$ cat config.mk
export PLATFORM = ihp-sg13g2
export DESIGN_NAME = mem_arbiter_flat
export DESIGN_NICKNAME = d
export VERILOG_FILES = /design/src/rtl/mem_arbiter_if.sv /design/src/rtl/mem_arbiter.sv /design/src/flat_wrapper.sv
export SDC_FILE = /design/constraint.sdc
export NUM_CORES = 1
export LEC_CHECK = 0
export ABC_CLOCK_PERIOD_IN_PS = 1300
export BUFFER_PORTS_ARGS = -buffer_cell sg13g2_buf_2
export CORE_ASPECT_RATIO = 0.5
export CORE_MARGIN = 22
export CORE_UTILIZATION = 40
export CTS_BUF_LIST = sg13g2_buf_16
export DETAILED_ROUTE_END_ITERATION = 7
export PLACE_DENSITY_LB_ADDON = 0.2
export SETUP_SLACK_MARGIN = 0.02
export SYNTH_ARGS = -nofsm -noshare
export SYNTH_HDL_FRONTEND = slang
export SYNTH_SLANG_ARGS = --single-unit
$ cat constraint.sdc
create_clock -name clk -period 1.3 [get_ports clk]
set_input_delay 0 -clock clk [delete_from_list [all_inputs] [get_ports clk]]
set_output_delay 0 -clock clk [all_outputs]
set_load 0.005 [all_outputs]
$ cat src/rtl/mem_arbiter_if.sv
// Bus bundle between the two requesting ports (instruction and data),
// the arbiter and the backing memory. The master view belongs to the
// arbiter, which drives the memory and answers both ports. The slave
// view belongs to the environment: the requesters and the memory model.
interface mem_arbiter_if #(
   parameter int DATA_WIDTH = 32,
   parameter int ADDR_WIDTH = 32
);
   // instruction port
   logic [ADDR_WIDTH-1:0] i_addr;
   logic                  i_read_en;
   logic [DATA_WIDTH-1:0] i_read_val;
   logic                  i_response;
   // data port
   logic [ADDR_WIDTH-1:0] d_addr;
   logic                  d_read_en;
   logic                  d_write_en;
   logic [DATA_WIDTH-1:0] d_write_val;
   logic [DATA_WIDTH-1:0] d_read_val;
   logic                  d_response;
   // backing memory
   logic [ADDR_WIDTH-1:0] mem_addr;
   logic                  mem_read_en;
   logic                  mem_write_en;
   logic [DATA_WIDTH-1:0] mem_write_val;
   logic [DATA_WIDTH-1:0] mem_read_val;
   logic                  mem_ready;
   // status
   logic                  bus_err;

   modport master (
      input  i_addr, i_read_en, d_addr, d_read_en, d_write_en, d_write_val,
             mem_read_val, mem_ready,
      output i_read_val, i_response, d_read_val, d_response,
             mem_addr, mem_read_en, mem_write_en, mem_write_val, bus_err
   );

   modport slave (
      output i_addr, i_read_en, d_addr, d_read_en, d_write_en, d_write_val,
             mem_read_val, mem_ready,
      input  i_read_val, i_response, d_read_val, d_response,
             mem_addr, mem_read_en, mem_write_en, mem_write_val, bus_err
   );
endinterface

$ cat src/rtl/mem_arbiter.sv
// Two-port round-robin arbiter in front of a single backing memory.
// One access is in flight at a time: IDLE grants, ISSUE holds the memory
// strobe until mem_ready or a timeout, RESP pulses the winner's response.
// Every output is a flop; the only combinational logic is the grant pick.
module mem_arbiter #(
   parameter int DATA_WIDTH = 32,
   parameter int ADDR_WIDTH = 32,
   parameter int TIMEOUT    = 255
) (
   input  logic          clk,
   input  logic          reset,
   mem_arbiter_if.master bus
);

   // Counter only has to reach TIMEOUT-1; the timeout fires on the edge
   // that would have taken it to TIMEOUT.
   localparam int CNT_W = (TIMEOUT < 2) ? 1 : $clog2(TIMEOUT);
   localparam logic [CNT_W-1:0] CNT_LAST = CNT_W'(TIMEOUT - 1);
   localparam logic [DATA_WIDTH-1:0] ERR_VAL = DATA_WIDTH'({(DATA_WIDTH/4){4'hE}});

   typedef enum logic [1:0] {IDLE, ISSUE, RESP} state_t;

   state_t           state;
   logic             gnt_d;     // 1: data port owns the current access
   logic             is_write;  // current access is a write
   logic             prio_d;    // 1: data port wins the next tie
   logic [CNT_W-1:0] cnt;

   logic want_i;
   logic want_d;
   logic pick_d;

   // Request decode and round-robin tie break.
   always_comb begin
      want_i = bus.i_read_en;
      want_d = bus.d_read_en | bus.d_write_en;
      pick_d = want_d & (~want_i | prio_d);
   end

   // Arbiter FSM with all outputs registered; reset aborts any access.
   always_ff @(posedge clk) begin
      if (reset) begin
         state             <= IDLE;
         gnt_d             <= 1'b0;
         is_write          <= 1'b0;
         prio_d            <= 1'b1;
         cnt               <= '0;
         bus.mem_addr      <= '0;
         bus.mem_write_val <= '0;
         bus.mem_read_en   <= 1'b0;
         bus.mem_write_en  <= 1'b0;
         bus.i_read_val    <= '0;
         bus.d_read_val    <= '0;
         bus.i_response    <= 1'b0;
         bus.d_response    <= 1'b0;
         bus.bus_err       <= 1'b0;
      end else begin
         case (state)
            IDLE: begin
               if (want_i | want_d) begin
                  state  <= ISSUE;
                  cnt    <= '0;
                  gnt_d  <= pick_d;
                  prio_d <= ~pick_d;
                  if (pick_d) begin
                     // write wins when both data strobes are up
                     bus.mem_addr      <= bus.d_addr;
                     bus.mem_write_val <= bus.d_write_val;
                     bus.mem_write_en  <= bus.d_write_en;
                     bus.mem_read_en   <= ~bus.d_write_en;
                     is_write          <= bus.d_write_en;
                  end else begin
                     bus.mem_addr     <= bus.i_addr;
                     bus.mem_write_en <= 1'b0;
                     bus.mem_read_en  <= 1'b1;
                     is_write         <= 1'b0;
                  end
               end
            end

            ISSUE: begin
               if (bus.mem_ready || cnt == CNT_LAST) begin
                  state            <= RESP;
                  bus.mem_read_en  <= 1'b0;
                  bus.mem_write_en <= 1'b0;
                  if (gnt_d) bus.d_response <= 1'b1;
                  else       bus.i_response <= 1'b1;
                  if (!bus.mem_ready) bus.bus_err <= 1'b1;
                  if (!is_write) begin
                     if (gnt_d) bus.d_read_val <= bus.mem_ready ? bus.mem_read_val : ERR_VAL;
                     else       bus.i_read_val <= bus.mem_ready ? bus.mem_read_val : ERR_VAL;
                  end
               end else begin
                  cnt <= cnt + 1'b1;
               end
            end

            RESP: begin
               state          <= IDLE;
               bus.i_response <= 1'b0;
               bus.d_response <= 1'b0;
            end

            default: state <= IDLE;
         endcase
      end
   end

endmodule

$ cat src/flat_wrapper.sv
// flat-port wrapper written by rule: the top's interface ports become plain ports
module mem_arbiter_flat 
#(
   parameter int DATA_WIDTH = 32,
   parameter int ADDR_WIDTH = 32,
   parameter int TIMEOUT    = 255
)
  (clk, reset, bus_i_addr, bus_i_read_en, bus_d_addr, bus_d_read_en, bus_d_write_en, bus_d_write_val, bus_mem_read_val, bus_mem_ready, bus_i_read_val, bus_i_response, bus_d_read_val, bus_d_response, bus_mem_addr, bus_mem_read_en, bus_mem_write_en, bus_mem_write_val, bus_bus_err);
  mem_arbiter_if #(.DATA_WIDTH(DATA_WIDTH), .ADDR_WIDTH(ADDR_WIDTH)) bus_i ();
  input  logic clk;
  input  logic reset;
  input wire logic [$bits(bus_i.i_addr)-1:0] bus_i_addr;
  input wire logic [$bits(bus_i.i_read_en)-1:0] bus_i_read_en;
  input wire logic [$bits(bus_i.d_addr)-1:0] bus_d_addr;
  input wire logic [$bits(bus_i.d_read_en)-1:0] bus_d_read_en;
  input wire logic [$bits(bus_i.d_write_en)-1:0] bus_d_write_en;
  input wire logic [$bits(bus_i.d_write_val)-1:0] bus_d_write_val;
  input wire logic [$bits(bus_i.mem_read_val)-1:0] bus_mem_read_val;
  input wire logic [$bits(bus_i.mem_ready)-1:0] bus_mem_ready;
  output wire logic [$bits(bus_i.i_read_val)-1:0] bus_i_read_val;
  output wire logic [$bits(bus_i.i_response)-1:0] bus_i_response;
  output wire logic [$bits(bus_i.d_read_val)-1:0] bus_d_read_val;
  output wire logic [$bits(bus_i.d_response)-1:0] bus_d_response;
  output wire logic [$bits(bus_i.mem_addr)-1:0] bus_mem_addr;
  output wire logic [$bits(bus_i.mem_read_en)-1:0] bus_mem_read_en;
  output wire logic [$bits(bus_i.mem_write_en)-1:0] bus_mem_write_en;
  output wire logic [$bits(bus_i.mem_write_val)-1:0] bus_mem_write_val;
  output wire logic [$bits(bus_i.bus_err)-1:0] bus_bus_err;
  assign bus_i.i_addr = bus_i_addr;
  assign bus_i.i_read_en = bus_i_read_en;
  assign bus_i.d_addr = bus_d_addr;
  assign bus_i.d_read_en = bus_d_read_en;
  assign bus_i.d_write_en = bus_d_write_en;
  assign bus_i.d_write_val = bus_d_write_val;
  assign bus_i.mem_read_val = bus_mem_read_val;
  assign bus_i.mem_ready = bus_mem_ready;
  assign bus_i_read_val = bus_i.i_read_val;
  assign bus_i_response = bus_i.i_response;
  assign bus_d_read_val = bus_i.d_read_val;
  assign bus_d_response = bus_i.d_response;
  assign bus_mem_addr = bus_i.mem_addr;
  assign bus_mem_read_en = bus_i.mem_read_en;
  assign bus_mem_write_en = bus_i.mem_write_en;
  assign bus_mem_write_val = bus_i.mem_write_val;
  assign bus_bus_err = bus_i.bus_err;
  mem_arbiter #(.DATA_WIDTH(DATA_WIDTH), .ADDR_WIDTH(ADDR_WIDTH), .TIMEOUT(TIMEOUT)) u_core (.clk(clk), .reset(reset), .bus(bus_i));
endmodule
# After elaboration in Yosys (flattened, before gate mapping)
# Cells that the tools add are included.
[word_totals] out_inout_bits=133 register_bits=146 in_bits=134 elab_cells=68
[classes] n_addsub=1 n_mux=21 n_eq_ne=8 reduce_logical=14 bitwise_logic=10
[op_table] cell="two-way mux 32 bit" count=2
[op_table] cell="AND reduction 3 bit" count=6
[op_table] cell="two-way mux 8 bit" count=2
[op_table] cell="one-hot mux 8 bit (2 select lines)" count=1
[op_table] cell="two-way mux 1 bit" count=9
[op_table] cell="adder 8 x 1 -> 8 bit, second input constant" count=1
[op_table] cell="equality test 8 bit, second input constant" count=1
[op_table] cell="one-hot mux 1 bit (2 select lines)" count=4
[op_table] cell="AND reduction 4 bit" count=2
[op_table] cell="inequality test 2 x 1 -> 1 bit, second input constant" count=3
[op_table] cell="NOT 1 bit" count=6
[op_table] cell="two-way mux 2 bit" count=2
[op_table] cell="inequality test 2 bit, second input constant" count=2
[op_table] cell="one-hot mux 2 bit (2 select lines)" count=1
[op_table] cell="AND reduction 2 bit" count=2
[op_table] cell="nonzero test 2 bit" count=2
[op_table] cell="OR 1 bit" count=3
[op_table] cell="equality test 2 x 1 -> 1 bit, second input constant" count=1
[op_table] cell="equality test 2 bit, second input constant" count=1
[op_table] cell="logical NOT 2 bit" count=1
[op_table] cell="AND 1 bit" count=1
[op_table] cell="logical OR 1 bit" count=1

# Depth between registers and ports, before layout
# Gate-level depths: netlist of run 1.
[logic_depth] word_depth=6 ltp_mapped=8

# Worst setup path after synthesis of run 1
# No wires, ideal clock.
[synth_timing] path_kind="reg-to-reg" from="register u_core.cnt[2]" to="register u_core.bus.d_read_val[10] (netlist name)" path_stages_with_launch=7 t_required_ns=1.182 setup_time_ns=0.118 path_buffers=2 setup_slack_ns=0.197 arrival_time_ns=0.985 path_cell_list="dfrbpq_1 -> nand4_1 -> nor3_2 -> o21ai_1 -> buf_4 -> buf_16 -> mux2_1"
[synth_between] elab_chain_len=3
[synth_lines] item="start: declaration" line="mem_arbiter.sv:27" text="logic [CNT_W-1:0] cnt;"
[synth_lines] item="start signal: assignment" line="mem_arbiter.sv:94" text="cnt <= cnt + 1'b1;"
[synth_lines] item="equality test 8 bit" line="mem_arbiter.sv:82" text="if (bus.mem_ready || cnt == CNT_LAST) begin"
[synth_lines] item="logical OR 1 bit" line="mem_arbiter.sv:82"
[synth_lines] item="AND reduction 4 bit (no source line)"
# Every way passes these cells.
# A chain may end at the register's enable or synchronous reset.

# Worst setup path after layout of run 1
[layout_timing] from="register u_core.cnt[1]" to="register u_core.bus.d_read_val[12] (netlist name)"
[layout_between] elab_chain_len=3
[layout_lines] item="equality test 8 bit" line="mem_arbiter.sv:82"
[layout_lines] item="logical OR 1 bit" line="mem_arbiter.sv:82"
[layout_lines] item="AND reduction 4 bit (no source line)"
# Every way passes these cells.

==> impl_metrics.env, run 1 <==
export IMPL_drv_cap=0
export IMPL_r2r_end="u_core.bus.d_read_val[12]"
export IMPL_fin_skew_ns=0.00324
export IMPL_required_ns=1.46
export IMPL_routedWlPerCell_um=24.7
export IMPL_hold_path_depth=5
export IMPL_synthToLayoutAreaGrowth_pct=51.8
export IMPL_grt_max_degree=17
export IMPL_crit_fanout=7
export IMPL_cp_start_kind="register"
export IMPL_drv_fanout=1
export IMPL_finalCritPeriodShare_pct=92.8
export IMPL_dp_cells=1226
export IMPL_status="finished with violations"
export IMPL_worstReg2RegStart="u_core.cnt[1]"
export IMPL_routed_via_density=4.99
export IMPL_min_to="u_core.bus.mem_addr[23]"
export IMPL_cp_num_buf_inv=2
export IMPL_initial_core_util_pct=40.3
export IMPL_rsz0062_at_grt="true"
export IMPL_final_fill_count=1707
export IMPL_yosysSeqAreaShare_pct=53.3
export IMPL_hold_viol_final=0
export IMPL_drt_initial_drc_count=303
export IMPL_syn_area_um2=13400
export IMPL_cp_top_family="simple AND/OR/NAND/NOR gates"
export IMPL_antenna_found_initial=0
export IMPL_ioPinCount=267
export IMPL_setup_slack_ns=0.0934
export IMPL_yosysTopAreaCell="dfrbpq_1"
export IMPL_drt_pre_antenna_iters=5
export IMPL_place_congestion=0.536
export IMPL_route_metal4_wl_um=1090
export IMPL_power_mw=15.4
export IMPL_crit_path_max_incr_delay_ns=0.21
export IMPL_nets=1471
export IMPL_maxSlewViolCount=0
export IMPL_routed_wl_um=33300
export IMPL_die_w_um=303
export IMPL_hp_class="in2reg"
export IMPL_cts_buffers=49
export IMPL_synth_area_leaders="dfrbpq_1 53%, mux2_1 8.8%, a21oi_1 6.8%, nor3_1 4.7%, nor2b_1 4.4%"
export IMPL_powerDensity_nw_per_um2=757
export IMPL_clk_latency_ns=0.28
export IMPL_tightestPinTransition_ns=0.263
export IMPL_vias=6737
export IMPL_path_cells="nand4_1 > nor3_2 > o21ai_1 > buf_1 > buf_2 > mux2_1"
export IMPL_drc=0
export IMPL_metal3_length_um=11000
export IMPL_fp_row_count=34
export IMPL_cts_clk_slew_worst_paths_ns=0.02
export IMPL_die_area_um2=52600
export IMPL_htreeDepth=5
export IMPL_tritoncts="done"
export IMPL_finalInstanceArea_um2=20400
export IMPL_pre_cts_slack_ns=-0.0146
export IMPL_r2r_cells=6
export IMPL_place_area_um2=17100
export IMPL_hold_slack_ns=0.00928
export IMPL_synth_distinct_cells=28
export IMPL_grt_overflow_total=0
export IMPL_regToRegSetupSlack_ns=0.09
export IMPL_die_h_um=173
export IMPL_synth_top_area_share_pct=53.3
export IMPL_antenna_cells=0
export IMPL_cts_buffer_depth=3
export IMPL_multi_input_area_um2=5150
export IMPL_seqCellArea_um2=7150
export IMPL_portBuffers=266
export IMPL_postRouteAntennaNets=0
export IMPL_setup_viol=0
export IMPL_min_delay_start="bus_i_addr[23]"
export IMPL_fmax_mhz=829
export IMPL_worst_setup_path_end_kind="register"
export IMPL_crit_arrival_ns=1.37
export IMPL_grt_pass1_vias=7092
export IMPL_taps=0
export IMPL_syn_instance_count=778
export IMPL_crit_slowest_cell="dfrbpq_1"
export IMPL_dp_hpwl_um=26400
export IMPL_post_route_cells_drive_above_1_share_pct=25.7
export IMPL_min_period_ns=1.21
export IMPL_ir_drop_v=0.0198
export IMPL_track_usage_pct=8.32
export IMPL_p_leak_nw=973
export IMPL_violations="fanout limit"
export IMPL_crit_type="reg2reg"
export IMPL_wl_metal2_um=21200
export IMPL_grt_pass1_wl_um=51300
export IMPL_slew_headroom_pct=89.5
export IMPL_ys_ff_latch=146
export IMPL_postSynthAreaPerCell_um2=17.2
export IMPL_cts_root_buf="buf_16"
export IMPL_synth_warning_count=1
export IMPL_fp_coreArea_um2=33300
export IMPL_cts_sinks=146
export IMPL_instances_no_fill=1349
-- metrics by stage --
step                      util (%)  TNS (ns)
after floorplan                  -         0
after global placement        51.3    -0.109
after detailed placement      51.3   -0.0667
after CTS                     61.2         0
after global routing          61.2   -0.0105
final                         61.2         0
-- placed cells by master, fill, tap and decap left out, drive strengths merged, types with 47 or more instances in the layout --
cell type    count
buf            420
tiehi          146
dfrbpq         146
nor3            70
inv             81
dlygate4sd3     59
a21oi          100
nor2            47
mux2            65
nor2b           65
-- worst min-delay path, delay by kind of cell --
family / cells / cell delay, ns
AOI/OAI and AO/OA: 1 / 0.03
buffers and inverters: 2 / 0.10
and+or+nand+nor: 2 / 0.13
-- flip-flops by register name, indices dropped and copies added, names as in the netlist --
register / count
u_core.bus.d_read_val: 32
u_core.bus.i_read_val: 32
u_core.bus.mem_addr: 32
u_core.bus.mem_write_val: 32
u_core.cnt: 8
u_core.state: 2
u_core.bus.bus_err: 1
u_core.bus.d_response: 1
u_core.bus.i_response: 1
u_core.bus.mem_read_en: 1
u_core.bus.mem_write_en: 1
u_core.gnt_d: 1
u_core.is_write: 1
u_core.prio_d: 1
-- final cells by class --
cell class                      instances  area share (%)
Sequential cell                       146            35.1
Multi-Input combinational cell        497            25.3
Timing Repair Buffer                  430            21.3
Clock buffer                           49            10.9
Tie cell                              146            5.20
Inverter                               67            1.79
Clock inverter                         14           0.374
-- Yosys cell counts --
cell type / count
buf_16: 6
nor2_1: 47
a21o_1: 2
buf_2: 6
nor4_1: 3
buf_4: 2
nand3_1: 5
or3_1: 2
xnor2_1: 3
or2_1: 2
and3_1: 41
inv_1: 67
a21oi_1: 100
tiehi: 1
nand4_1: 2
a22oi_1: 2
nor3_1: 69
buf_1: 53
and2_1: 1
nand2b_1: 35
nand2_1: 40
or4_1: 1
nor3_2: 1
nor2b_1: 65
mux2_1: 65
dfrbpq_1: 146
nand3b_1: 1
o21ai_1: 10
-- per-layer routing --
| metal | up-vias | GRT usage, % | part of all wire (%) |
|---|---|---|---|
| Metal1 | 3676 | - | - |
| Metal2 | 2956 | 24.5 | 64 |
| Metal3 | 105 | 10.2 | 33 |
| Metal4 | 0 | 0.368 | 3.3 |
| Metal5 | - | 0 | 0 |
-- where the power goes --
part	internal [mW]	switching, mW	total, mW
Combinational	0.773	0.654	1.43
Sequential	6.48	0.107	6.59
Clock	5.48	1.92	7.40
Total	12.7	2.68	15.4
-- worst max path at each step --
| stage | startpoint | end | cells after the start |
|---|---|---|---|
| 6_report | u_core.cnt[1] | u_core.bus.d_read_val[12] | 6 |
| 5_1_grt | u_core.cnt[2] | u_core.bus.d_read_val[4] | 6 |
| 4_1_cts | u_core.state[1] | u_core.bus.mem_addr[28] | 7 |
| 3_5_place_dp | u_core.cnt[2] | u_core.bus.i_read_val[8] | 5 |
| 3_3_place_gp | u_core.cnt[2] | u_core.bus.i_read_val[8] | 5 |
| 2_1_floorplan | u_core.cnt[2] | u_core.bus.d_read_val[10] | 6 |
-- kinds of logic after synthesis --
family                 Yosys count  synth area share [%]
buffers and inverters          134                  8.24
flip-flops                     146                  53.3
other                            1                0.0541
XOR/XNOR                         3                 0.325
AND/OR/NAND/NOR                315                  21.5
multiplexers                    65                  8.79
AO/OA/AOI/OAI                  114                  7.79
-- repair_timing --
action                                 in CTS  in global routing
gates cloned                                0                  0
hold buffers                               59                  0
endpoints found under the hold margin      71                  0
pin swaps                                   1                  1
gates resized for setup                     0                  5
setup buffers                               1                  0
setup endpoints to repair                  23                 36
No activity file was read; power rests on OpenSTA's default activity.
==> run 2: changes to the inputs <==
--- a/config.mk
+++ b/config.mk
@@ -7,11 +7,12 @@
 export LEC_CHECK = 0
 export ABC_CLOCK_PERIOD_IN_PS = 1300
 export BUFFER_PORTS_ARGS = -buffer_cell sg13g2_buf_2
-export CORE_ASPECT_RATIO = 0.5
+export CORE_ASPECT_RATIO = 1.25
 export CORE_MARGIN = 22
 export CORE_UTILIZATION = 40
 export CTS_BUF_LIST = sg13g2_buf_16
 export DETAILED_ROUTE_END_ITERATION = 7
+export HOLD_SLACK_MARGIN = 0.03
 export PLACE_DENSITY_LB_ADDON = 0.2
 export SETUP_SLACK_MARGIN = 0.02
 export SYNTH_ARGS = -nofsm -noshare
==> impl_metrics.env, run 2 (synthesis results as in run 1) <==
export IMPL_drv_fanout=1
export IMPL_place_congestion=0.549
export IMPL_worstReg2RegStart="u_core.cnt[2]"
export IMPL_cts_root_buf="buf_16"
export IMPL_taps=0
export IMPL_die_area_um2=51700
export IMPL_fp_coreArea_um2=32800
export IMPL_htreeDepth=5
export IMPL_p_leak_nw=914
export IMPL_ioPinCount=267
export IMPL_clkPwrFrac_pct=47.5
export IMPL_cts_clk_slew_worst_paths_ns=0.02
export IMPL_pre_cts_slack_ns=0.115
export IMPL_vias=6983
export IMPL_finalSetupTns_ns=0
export IMPL_grt_pass1_wl_um=51300
export IMPL_synthToLayoutAreaGrowth_pct=58.7
export IMPL_crit_arrival_ns=1.35
export IMPL_powerDensity_nw_per_um2=727
export IMPL_antenna_cells=0
export IMPL_cts_buffers=49
export IMPL_post_route_cells_drive_above_1_share_pct=24.1
export IMPL_tritoncts="done"
export IMPL_crit_fanout=8
export IMPL_die_w_um=208
export IMPL_clk_latency_ns=0.29
export IMPL_min_delay_start="bus_d_addr[26]"
export IMPL_crit_type="reg2reg"
export IMPL_cp_start_kind="register"
export IMPL_swShare_pct=17.2
export IMPL_place_area_um2=17000
export IMPL_startpoint="u_core.cnt[2]"
export IMPL_grt_pass1_vias=7322
export IMPL_routed_wl_um=34200
export IMPL_violations="fanout limit"
export IMPL_comb_power_share_pct=10.0
export IMPL_track_usage_pct=8.76
export IMPL_status="finished with violations"
export IMPL_dp_hpwl_um=25600
export IMPL_cp_endpoint="u_core.bus.i_read_val[6]"
export IMPL_fp_row_count=53
export IMPL_min_period_ns=1.19
export IMPL_internal_power_mw=12.8
export IMPL_regToRegSetupSlack_ns=0.11
export IMPL_tightestPinTransition_ns=0.275
export IMPL_fmax_mhz=837
export IMPL_slew_headroom_pct=89.0
export IMPL_maxSlewViolCount=0
export IMPL_r2r_cells=6
export IMPL_drt_pre_antenna_iters=4
export IMPL_drv_cap=0
export IMPL_portBuffers=266
export IMPL_fin_skew_ns=0.0127
export IMPL_multi_input_area_um2=5150
export IMPL_finalInstanceArea_um2=21300
export IMPL_nets=1533
export IMPL_p_seq_share_pct=42.5
export IMPL_ir_drop_v=0.0107
export IMPL_routed_via_density=4.95
export IMPL_die_h_um=249
export IMPL_drt_initial_drc_count=318
export IMPL_worst_setup_path_end_kind="register"
export IMPL_final_fill_count=1568
export IMPL_initial_core_util_pct=40.9
export IMPL_finalCritPeriodShare_pct=91.8
export IMPL_required_ns=1.46
export IMPL_grt_overflow_total=0
export IMPL_power_mw=15.5
export IMPL_postRouteAntennaNets=0
export IMPL_drc=0
export IMPL_hold_viol_final=0
export IMPL_routedWlPerCell_um=24.2
export IMPL_p_sw_mw=2.67
export IMPL_layout_commonest_cell="buf_2"
export IMPL_cts_sinks=146
export IMPL_r2r_end="u_core.bus.i_read_val[6]"
export IMPL_setup_slack_ns=0.106
export IMPL_layout_common_cells="279 x buf_2, 146 x dfrbpq_1, 146 x tiehi"
export IMPL_hp_class="in2reg"
export IMPL_setup_viol=0
export IMPL_seqCellArea_um2=7150
export IMPL_grt_max_degree=17
export IMPL_cts_buffer_depth=3
export IMPL_antenna_found_initial=0
==> run 2: power by group through the flow <==
stage | Combinational [mW] | Clock (mW) | Sequential (mW)
after floorplan | 0.714 | 0 | 6.61
after global placement | 1.29 | 0 | 6.61
after detailed placement | 1.31 | 0 | 6.62
after CTS | 1.53 | 7.45 | 6.58
after global routing | 1.69 | 7.65 | 6.60
final | 1.54 | 7.36 | 6.58
==> run 2: worst min-delay path by stage <==
stage	to	depth (start not counted)	slack [ns]
finish	u_core.bus.mem_addr[26]	4	0.05
floorplan	u_core.bus.mem_write_val[0]	2	0.11
CTS	u_core.bus.d_read_val[26]	4	0.03
global placement	u_core.bus.mem_write_val[22]	3	0.17
detailed placement	u_core.bus.mem_write_val[20]	3	0.18
global route	u_core.bus.mem_addr[11]	4	0.04
==> run 2: per-layer routing <==
| layer | wire length, µm | vias to the layer above | GRT usage, % |
|---|---|---|---|
| Metal3 | 15400 | 84 | 13.7 |
| Metal4 | 415 | 0 | 0 |
| Metal2 | 18400 | 3090 | 22.2 |
| Metal1 | - | 3809 | - |
| Metal5 | 0 | - | 0 |
==> run 2: cell type report <==
cell class	count	share of cell area, %
tie cells	146	4.98
repair buffers	492	24.7
multi-input cells	497	24.2
clock inverters	14	0.358
inverters	67	1.71
clock buffers	49	10.4
flip-flops and latches	146	33.6
==> run 2: metrics by stage <==
| stage | utilization, % | hold WS, ns | instances |
|---|---|---|---|
| 2_1_floorplan | - | 0.106 | 923 |
| 3_3_place_gp | 52.0 | 0.171 | 1228 |
| 3_5_place_dp | 52.0 | 0.177 | 1228 |
| 4_1_cts | 64.9 | 0.0305 | 1409 |
| 5_1_grt | 64.9 | 0.0352 | 1411 |
| 6_report | 64.9 | 0.0506 | 1411 |
==> run 2: repair_timing <==
| item | CTS | global route |
|---|---|---|
| setup buffers | 0 | 2 |
| endpoints found under the hold margin | 127 | 0 |
| hold buffers | 118 | 0 |
| gates resized for setup | 0 | 2 |
| endpoints found under the setup margin | 0 | 27 |
==> run 2: worst max-delay path: stages (launching register included) <==
cell and delay (ns):
dfrbpq_1 0.21, nand4_1 0.21, nor3_2 0.16, o21ai_1 0.08, buf_4 0.11, buf_2 0.14, mux2_1 0.15
==> run 3: changes to the inputs <==
--- a/config.mk
+++ b/config.mk
@@ -5,8 +5,8 @@
 export SDC_FILE = /design/constraint.sdc
 export NUM_CORES = 1
 export LEC_CHECK = 0
-export ABC_CLOCK_PERIOD_IN_PS = 1300
 export BUFFER_PORTS_ARGS = -buffer_cell sg13g2_buf_2
+export CAP_MARGIN = 20
 export CORE_ASPECT_RATIO = 1.25
 export CORE_MARGIN = 22
 export CORE_UTILIZATION = 40
==> constraint.sdc (replaced) <==
create_clock -name clk -period 1.4 [get_ports clk]
set_input_delay 0 -clock clk [delete_from_list [all_inputs] [get_ports clk]]
set_output_delay 0 -clock clk [all_outputs]
set_load 0.005 [all_outputs]
==> impl_metrics.env, run 3 (synthesis results as in run 1) <==
export IMPL_nets=1519
export IMPL_track_usage_pct=8.74
export IMPL_synthToLayoutAreaGrowth_pct=57.4
export IMPL_antenna_found_initial=0
export IMPL_fp_coreArea_um2=32800
export IMPL_tightestPinTransition_ns=0.244
export IMPL_clkPwrFrac_pct=47.7
export IMPL_crit_fanout=8
export IMPL_routed_wl_um=34100
export IMPL_vias=6993
export IMPL_place_congestion=0.548
export IMPL_post_route_cells_drive_above_1_share_pct=24.4
export IMPL_grt_overflow_total=0
export IMPL_routed_via_density=5.01
export IMPL_power_mw=14.3
export IMPL_fin_skew_ns=0.00286
export IMPL_antenna_cells=0
export IMPL_cts_buffers=49
export IMPL_required_ns=1.57
export IMPL_cts_clk_slew_worst_paths_ns=0.02
export IMPL_maxSlewViolCount=0
export IMPL_htreeDepth=5
export IMPL_path_cells="nand4_1 > nor3_2 > o21ai_1 > buf_4 > buf_2 > mux2_1"
export IMPL_final_fill_count=1605
export IMPL_die_area_um2=51700
export IMPL_grt_pass1_vias=7390
export IMPL_powerDensity_nw_per_um2=680
export IMPL_cts_sinks=146
export IMPL_finalSetupTns_ns=0
export IMPL_fp_row_count=53
export IMPL_fmax_mhz=788
export IMPL_grt_pass1_wl_um=51400
export IMPL_grt_max_degree=17
export IMPL_postRouteAntennaNets=0
export IMPL_place_area_um2=17000
export IMPL_p_leak_nw=917
export IMPL_setup_viol=0
export IMPL_worst_setup_path_end_kind="register"
export IMPL_drv_cap=0
export IMPL_cts_buffer_depth=3
export IMPL_drt_pre_antenna_iters=5
export IMPL_taps=0
export IMPL_swShare_pct=17.2
export IMPL_finalInstanceArea_um2=21100
export IMPL_drv_fanout=1
export IMPL_tritoncts="done"
export IMPL_min_period_ns=1.27
export IMPL_clk_latency_ns=0.28
export IMPL_ioPinCount=267
export IMPL_portBuffers=266
export IMPL_hold_slack_ns=0.0518
export IMPL_drc=0
export IMPL_initial_core_util_pct=40.9
export IMPL_violations="fanout limit"
export IMPL_p_seq_share_pct=42.6
export IMPL_slew_headroom_pct=90.3
export IMPL_layout_common_cells="283 x buf_2, 146 x dfrbpq_1, 146 x tiehi"
export IMPL_p_sw_mw=2.47
export IMPL_crit_type="reg2reg"
export IMPL_finalCritPeriodShare_pct=90.7
export IMPL_layout_commonest_cell="buf_2"
export IMPL_crit_arrival_ns=1.44
export IMPL_internal_power_mw=11.9
export IMPL_crit_path_max_incr_delay_ns=0.21
export IMPL_crit_slowest_cell="dfrbpq_1"
export IMPL_hp_class="in2reg"
export IMPL_die_w_um=208
export IMPL_dp_hpwl_um=25600
export IMPL_fin_util_pct=64.4
export IMPL_hold_viol_final=0
export IMPL_rsz0062_at_grt="false"
export IMPL_drt_initial_drc_count=273
export IMPL_ir_drop_v=0.0225
export IMPL_routedWlPerCell_um=24.4
export IMPL_die_h_um=249
export IMPL_status="finished with violations"
export IMPL_comb_power_share_pct=9.8
export IMPL_cts_root_buf="buf_16"
export IMPL_cp_start_kind="register"
## run 3: worst paths after layout
path | start | end | slack (ns) | cells past startpoint
max | u_core.cnt[2] | u_core.bus.d_read_val[7] | 0.13 | 6
min | bus_i_addr[31] | u_core.bus.mem_addr[31] | 0.05 | 5
max reg2reg | u_core.cnt[2] | u_core.bus.d_read_val[7] | 0.13 | 6
min reg2reg | u_core.bus.bus_err | u_core.bus.bus_err | 0.28 | 2
## run 3: area by class of cell
cell class,count,area [µm²],share of cell area (%)
Clock inverter,14,76.2,0.361
Inverter,67,365,1.73
Tie cell,146,1060,5.02
Sequential cell,146,7150,33.9
Timing Repair Buffer,478,5080,24.1
Clock buffer,49,2220,10.5
Multi-Input combinational cell,497,5150,24.4
## run 3: metrics by stage
stage | instances | worst slack [ns]
after floorplan | 923 | 0.297
after global placement | 1223 | 0.128
after detailed placement | 1223 | 0.0762
after CTS | 1395 | 0.0580
after global routing | 1397 | 0.0250
final | 1397 | 0.130
## run 3: power by group through the flow
stage	sequential (mW)	combinational (mW)	clock [mW]
finish	6.11	1.40	6.84
CTS	6.11	1.40	6.92
global route	6.13	1.55	7.11
global placement	6.14	1.19	0
detailed placement	6.15	1.20	0
floorplan	6.13	0.663	0
## run 3: metal layers
| metal | share of wire (%) | track usage, % | wire length [µm] |
|---|---|---|---|
| Metal2 | 52 | 21.8 | 17900 |
| Metal3 | 45 | 13.9 | 15300 |
| Metal4 | 2.6 | 0.128 | 871 |
| Metal5 | 0 | 0 | 0 |
## run 3: timing repair
action                     in CTS  in global routing
setup endpoints to repair       0                 30
hold endpoints to repair      117                  0
setup buffers                   0                  2
hold buffers                  109                  0
gates resized for setup         0                  1
## run 3: critical path, delay by kind of cell, from the launching register on
kind            cells  cell delay [ns]
buf+inv             2             0.28
simple gates        2             0.37
flops               1             0.21
compound gates      1             0.13
mux                 1             0.15
